**config.mk**
```make
export PLATFORM = asap7
export DESIGN_NAME = alu_result_tx
export DESIGN_NICKNAME = d
export VERILOG_FILES = /design/src/rtl/alu_result_tx.sv
export SDC_FILE = /design/constraint.sdc
export NUM_CORES = 1
export LEC_CHECK = 0
export ABC_AREA = 1
export BUFFER_PORTS_ARGS = -buffer_cell BUFx2_ASAP7_75t_R
export CORE_ASPECT_RATIO = 0.9
export CORE_MARGIN = 1.5
export CORE_UTILIZATION = 35
export CORNER = WC
export DETAILED_ROUTE_END_ITERATION = 8
export GPL_TIMING_DRIVEN = 0
export PLACE_DENSITY = 0.54
export SYNTH_ARGS = -nofsm -noshare
export SYNTH_HDL_FRONTEND = slang
export SYNTH_SLANG_ARGS = --single-unit
```
**constraint.sdc**
```tcl
# times in ps, capacitances in fF
create_clock -name i_clk -period 460 [get_ports i_clk]
set_input_delay 92 -clock i_clk [delete_from_list [all_inputs] [get_ports i_clk]]
set_output_delay 92 -clock i_clk [all_outputs]
set_load 1 [all_outputs]
```
**src/rtl/alu_result_tx.sv**
```systemverilog
// alu_result_tx
//   UART-style serial transmitter for the ALU result path. On an accepted
//   request it captures the result and sends one frame:
//   start bit (0), DATA_SIZE data bits LSB first, stop bit (1), no parity.
//   Baud timing comes from an internal divide-by-CLKS_PER_BIT counter.
//
// Parameters
//   DATA_SIZE    : result width and data bits per frame
//   CLKS_PER_BIT : clock cycles per serial bit (>= 2)
//
// Ports
//   i_clk    : system clock, rising edge
//   i_reset  : synchronous active-high reset, highest priority
//   i_result : value to transmit, sampled only when a request is accepted
//   i_send   : level-sensitive request, acted on only while idle
//   o_tx     : registered serial line, idles high
//   o_busy   : high while a frame is in progress
//   o_done   : one-cycle pulse when a stop bit completes
module alu_result_tx #(
  parameter int unsigned DATA_SIZE    = 8,
  parameter int unsigned CLKS_PER_BIT = 10417
) (
  input  logic                 i_clk,
  input  logic                 i_reset,
  input  logic [DATA_SIZE-1:0] i_result,
  input  logic                 i_send,
  output logic                 o_tx,
  output logic                 o_busy,
  output logic                 o_done
);

  localparam int unsigned CW = (CLKS_PER_BIT > 1) ? $clog2(CLKS_PER_BIT) : 1;
  localparam int unsigned BW = (DATA_SIZE > 1) ? $clog2(DATA_SIZE) : 1;
  localparam logic [CW-1:0] BAUD_LAST = CW'(CLKS_PER_BIT - 1);
  localparam logic [BW-1:0] BIT_LAST  = BW'(DATA_SIZE - 1);

  typedef enum logic [1:0] {
    S_IDLE,
    S_START,
    S_DATA,
    S_STOP
  } state_t;

  state_t               state_q, state_d;
  logic [CW-1:0]        baud_q, baud_d;
  logic [BW-1:0]        bit_q, bit_d;
  logic [DATA_SIZE-1:0] shift_q, shift_d;
  logic                 tx_q, tx_d;
  logic                 busy_q, busy_d;
  logic                 done_q, done_d;

  logic                 baud_end;
  logic [DATA_SIZE-1:0] shift_next;

  assign baud_end   = (baud_q == BAUD_LAST);
  assign shift_next = shift_q >> 1;

  always_ff @(posedge i_clk) begin
    if (i_reset) begin
      state_q <= S_IDLE;
      baud_q  <= '0;
      bit_q   <= '0;
      shift_q <= '0;
      tx_q    <= 1'b1;
      busy_q  <= 1'b0;
      done_q  <= 1'b0;
    end else begin
      state_q <= state_d;
      baud_q  <= baud_d;
      bit_q   <= bit_d;
      shift_q <= shift_d;
      tx_q    <= tx_d;
      busy_q  <= busy_d;
      done_q  <= done_d;
    end
  end

  // The line value for the next bit is registered on the same edge that
  // ends the current bit, so o_tx changes exactly on bit boundaries.
  always_comb begin
    state_d = state_q;
    baud_d  = baud_q;
    bit_d   = bit_q;
    shift_d = shift_q;
    tx_d    = tx_q;
    busy_d  = busy_q;
    done_d  = 1'b0;

    unique case (state_q)
      S_IDLE: begin
        tx_d   = 1'b1;
        busy_d = 1'b0;
        if (i_send) begin
          shift_d = i_result;
          baud_d  = '0;
          busy_d  = 1'b1;
          tx_d    = 1'b0;
          state_d = S_START;
        end
      end

      S_START: begin
        if (baud_end) begin
          baud_d  = '0;
          bit_d   = '0;
          tx_d    = shift_q[0];
          state_d = S_DATA;
        end else begin
          baud_d = baud_q + CW'(1);
        end
      end

      S_DATA: begin
        if (baud_end) begin
          baud_d = '0;
          if (bit_q == BIT_LAST) begin
            tx_d    = 1'b1;
            state_d = S_STOP;
          end else begin
            shift_d = shift_next;
            tx_d    = shift_next[0];
            bit_d   = bit_q + BW'(1);
          end
        end else begin
          baud_d = baud_q + CW'(1);
        end
      end

      S_STOP: begin
        if (baud_end) begin
          baud_d  = '0;
          busy_d  = 1'b0;
          done_d  = 1'b1;
          state_d = S_IDLE;
        end else begin
          baud_d = baud_q + CW'(1);
        end
      end

      default: begin
        state_d = S_IDLE;
      end
    endcase
  end

  assign o_tx   = tx_q;
  assign o_busy = busy_q;
  assign o_done = done_q;

endmodule

```
==> results of run 1 <==
## cell usage in the layout (no fill, tap or decap), drive strengths merged
master / instances
INV: 39
NAND2: 34
DFFHQN: 30
NOR2: 28
BUF: 27
AOI21: 26
OAI21: 23
AND2: 18
AO21: 13
NAND3: 12
AND3: 8
OA21: 5
OR3: 4
NOR3: 2
OR4: 2
AND4: 2
OR2: 1
AOI221: 1
## final timing paths
path                            cells after the start        start  slack, ps         end
worst min-delay path                                3  i_result[7]         46  shift_q[7]
worst max-delay path                                5   state_q[1]         60   baud_q[4]
worst min register to register                      3         o_tx         92        o_tx
worst max register to register                      5   state_q[1]         60   baud_q[4]
## state kept, by name, summed over array words and instances, names as in the netlist
register and cells:
state_q 2, o_done 1, shift_q 8, baud_q 14
bit_q 3, o_tx 1, o_busy 1
## final cells by class
class | count | area [um2]
Sequential cell | 30 | 8.75
Fill cell | 462 | 50.5
Timing Repair Buffer | 13 | 0.948
Inverter | 39 | 1.90
Clock buffer | 8 | 0.758
Tap cell | 64 | 1.87
Multi-Input combinational cell | 179 | 19.4
Buffer | 6 | 0.802
## cell families after synthesis
family	count (synthesis)
AOI/OAI and AO/OA	68
buffers and inverters	45
DFF	30
and+or+nand+nor	111
## through the flow
| step | setup WS, ps | hold WS, ps |
|---|---|---|
| 5_1_grt | 46.4 | 42.3 |
| 3_5_place_dp | 67.4 | 93.3 |
| 3_3_place_gp | 66.1 | 91.2 |
| 4_1_cts | 60.0 | 42.9 |
| 6_report | 59.9 | 45.8 |
| 2_1_floorplan | 102 | 90.1 |
## critical path: stages (launching register included)
cell      delay (ps)
DFFHQNx1         126
NAND2x2           56
INVx1             49
AOI21x1           75
AO21x1            46
AND2x4            29
## power groups by stage
stage	logic [mW]	clock network [mW]	registers [mW]
final	0.0292	0.0417	0.0660
after global routing	0.0309	0.0449	0.0661
after CTS	0.0293	0.0427	0.0660
after detailed placement	0.0293	0	0.0686
after global placement	0.0293	0	0.0685
after floorplan	0.0242	0	0.0684
## routing by layer
metal,up-vias,part of all wire,track usage
M7,-,0,0
M2,1097,0.47,0.123
M6,0,0,0
M1,860,-,-
M5,0,0.032,0.0182
M3,53,0.45,0.0876
M4,18,0.042,0.0109
==> flow_summary.yaml, run 1 <==
outcome:
  outcome: "completed"
run:
  maxCapViolCount: 0
synth:
  syn_nets: 265
  synth-xor-area-share: 0
  yosysUniqueCellTypes: 28
  synth_seq_cells: 30
  syn_area_um2: 30.8
  yosysTopAreaCell: "DFFHQNx1"
  synth_flop_cell: "DFFHQNx1"
  yosys_warnings: 1
  synth_top_area_share: 0.284
  async_reset_ff_frac: 0
  synth_compound_area_frac: 0.246
  syn_area_per_cell_um2: 0.121
  yosys-top-cells-count: "INVx1, DFFHQNx1, NAND2x1"
  seq_area_frac_synth: 0.284
  yosysMostFrequentCell: "INVx1"
  synth_simple_gate_area_frac: 0.383
  synth_area_leaders: "DFFHQNx1, AOI21x1, OAI21x1"
  synthAdderAreaFrac: 0
  synth_comb_area_leader: "simple AND/OR/NAND/NOR gates"
  syn_inst: 254
timing:
  max_slew.worst_pin.slew_ps: 151
  hold_viol_final: 0
  min_period_ps: 400
  max_slew_margin: 0.528
  fmax_mhz: 2500
  finalSetupViolCount: 0
  rsz0062_at_grt: "false"
  setup-tns-final_ps: 0
  period_share: 0.870
  final_max_slew_viol_count: 0
  finClkSkew_ps: 5.96
grt:
  track_usage: 0.0490
  grt_pass1_vias: 1957
  grt_overflow: 0
  grt_max_degree: 11
  grt_pass1_wl_um: 931
power:
  p_sw_uw: 41.6
  p_leak_nw: 399
  power_uw: 137
  p_seq_frac: 0.482
  internal-power_uw: 94.9
  irDropWorstVdd_v: 0.00119
  p_per_area_nw_per_um2: 3980
  clockPowerShare: 0.304
  p_sw_frac: 0.304
  power_frac_comb: 0.214
worst_hold_path:
  worstHoldPathType: "input port to flip-flop"
place:
  placedCellCount: 331
  placed_area_um2: 33.6
  io_buffers: 13
  dp_hpwl_um: 441
  gp_congestion: 0.532
layout:
  stdcell_count: 339
  diodes: 0
  drive_above_1_share: 0.265
  nNetsFinal: 285
  area_growth_pct: 11.6
  post-route-cell-area_um2: 34.4
  fin_util: 0.405
routing:
  postRouteAntennaNets: 0
  drcViolationCount: 0
  drtIter0Drc: 43
  routedWlPerCell_um: 1.68
  route.m4.wl_um: 24
  wl_m2_um: 267
  viasPerCell: 5.98
  first_pass_iters: 2
  wl_m3_um: 258
  vias: 2028
  drt_wl_total_um: 569
floorplan:
  core.rowCount: 32
  fp.dieH_um: 11.9
  die_area_um2: 153
  initial_core_util: 0.363
  core-area_um2: 84.9
  chipWidth_um: 12.9
  ioPinCount: 14
cts:
  numCtsBuffers: 5
  clock_path_buffers: 2
  postCtsHoldBufs: 0
  htreeDepth: 2
  clock_sinks: 30
  cts-resized-gates: 0
  clk_pin_slew_worst_paths_ps: 46
  cts_setup_buffers: 0
  clkLatencyLatePin_ps: 76
  cts_tree: "built"
  cts_root_buffer: "BUFx2"
worst_setup_path:
  cp_max_fo: 6
  arrival_ps: 458
  cp-end-kind: "flip-flop"
  critPathRequiredTime_ps: 517
  start_kind: "flip-flop"
  worst-setup-path-type: "flip-flop to flip-flop"
Power figures use the tool's default switching activity.
==> run 2, diff against run 1 <==
--- a/config.mk
+++ b/config.mk
@@ -13,7 +13,7 @@
 export CORNER = WC
 export DETAILED_ROUTE_END_ITERATION = 8
 export GPL_TIMING_DRIVEN = 0
-export PLACE_DENSITY = 0.54
+export PLACE_DENSITY_LB_ADDON = 0.2
 export SYNTH_ARGS = -nofsm -noshare
 export SYNTH_HDL_FRONTEND = slang
 export SYNTH_SLANG_ARGS = --single-unit
==> run 2 against run 1 <==
Net effect: die area unchanged; critical path depth unchanged; first-iteration DRC count fell by 33%; critical endpoint unchanged; largest cell class unchanged.
==> flow_summary.yaml, run 2 (same netlist as run 1, synthesis figures left out) <==
outcome:
  outcome: "completed"
cts:
  cts-resized-gates: 0
  clock_sinks: 30
  postCtsHoldBufs: 0
  htreeDepth: 2
  cts_setup_buffers: 0
  numCtsBuffers: 5
  cts_tree: "built"
  clk_pin_slew_worst_paths_ps: 48
  clock_path_buffers: 2
  cts_root_buffer: "BUFx2"
  clkLatencyLatePin_ps: 76
floorplan:
  die_area_um2: 153
  fp.dieH_um: 11.9
  initial_core_util: 0.363
  core.rowCount: 32
  ioPinCount: 14
  chipWidth_um: 12.9
  core-area_um2: 84.9
timing:
  setup-tns-final_ps: 0
  rsz0062_at_grt: "false"
  max_slew_margin: 0.531
  hold_viol_final: 0
  max_slew.worst_pin.slew_ps: 150
  fmax_mhz: 2470
  min_period_ps: 404
  finalSetupViolCount: 0
  final_max_slew_viol_count: 0
  period_share: 0.879
  finClkSkew_ps: 7.01
grt:
  grt_pass1_wl_um: 937
  grt_max_degree: 11
  grt_pass1_vias: 1970
  grt_overflow: 0
  track_usage: 0.0488
layout:
  mostFrequentLayoutCells: "INVx1, DFFHQNx1, NAND2x1"
  nNetsFinal: 285
  largest-register: "baud_q"
  post-route-cell-area_um2: 34.4
  fillers: 467
  largest_reg_flops: 14
  area_growth_pct: 11.6
  diodes: 0
  layout_commonest_cell: "INVx1"
  drive_above_1_share: 0.265
  reg.largest.list: "baud_q (14), shift_q (8), bit_q (3)"
worst_setup_path:
  start_kind: "flip-flop"
  r2r_cells: 5
  cp_max_fo: 6
  arrival_ps: 461
  crit_path_top_delay_cell: "DFFHQNx1"
  crit_chain: "NAND2x2, INVx1, AOI21x1, AO21x1, AND2x4"
  cp-end-kind: "flip-flop"
  max_stage_delay_ps: 127
  critPathRequiredTime_ps: 516
  worst-setup-path-type: "flip-flop to flip-flop"
power:
  irDropWorstVdd_v: 0.000938
  p_leak_nw: 399
  p_per_area_nw_per_um2: 3990
routing:
  postRouteAntennaNets: 0
  wl_m2_um: 263
  drt_wl_total_um: 571
  wl_m3_um: 258
  drtIter0Drc: 29
  first_pass_iters: 2
  routedWlPerCell_um: 1.68
  route.m4.wl_um: 30
  vias: 2087
  viasPerCell: 6.16
  drcViolationCount: 0
place:
  dp_hpwl_um: 447
  io_buffers: 13
  gp_congestion: 0.532
  placed_area_um2: 33.6
worst_hold_path:
  worstHoldPathType: "input port to flip-flop"
  hold_depth: 3
run:
  maxCapViolCount: 0
run 2: cell counts in the layout (fill, tap and decap cells not counted):
No cell type changed its count.
run 2: final cells by class:
type	instances	area (um2)	area share
tap	64	1.87	0.0543
inverter	39	1.90	0.0551
multi-input combinational	179	19.4	0.563
timing repair buffer	13	0.948	0.0276
sequential	30	8.75	0.254
buffer	6	0.802	0.0233
clock buffer	8	0.758	0.0221
run 2: metal layers:
metal	GRT usage	up-vias	part of all wire
M1	-	860	-
M2	0.117	1139	0.46
M3	0.0900	75	0.45
M4	0.0117	13	0.053
M5	0.0185	0	0.032
M6	0	0	0
M7	0	-	0
run 2: worst max-delay path: cells and delay by family (launching register included):
kind / cells / cell delay [ps]
AO/OA/AOI/OAI: 2 / 123
flip-flops: 1 / 127
AND/OR/NAND/NOR: 2 / 84
buffers and inverters: 1 / 50
run 2: path summary, 6_finish.rpt:
check	start	end	slack (ps)
worst max-delay path	state_q[1]	baud_q[4]	56
worst min-delay path	i_result[7]	shift_q[7]	45
worst min register to register	shift_q[7]	shift_q[7]	92
worst max register to register	state_q[1]	baud_q[4]	56
run 2: per-stage QoR:
stage	utilization	cells	power (mW)	hold slack (ps)	worst slack [ps]
after detailed placement	0.396	331	0.0979	92.8	66.9
after CTS	0.405	339	0.138	43.2	59.3
final	0.405	339	0.137	44.8	55.9
after floorplan	-	254	0.0926	90.1	102
after global routing	0.405	339	0.142	40.9	46.7
after global placement	0.396	331	0.0978	91.1	67.6
run 2: power breakdown:
part | switching [mW] | internal, mW | leakage [nW]
combinational | 0.0184 | 0.0105 | 309
sequential | 0.00204 | 0.0638 | 78.5
clock | 0.0216 | 0.0205 | 11.8
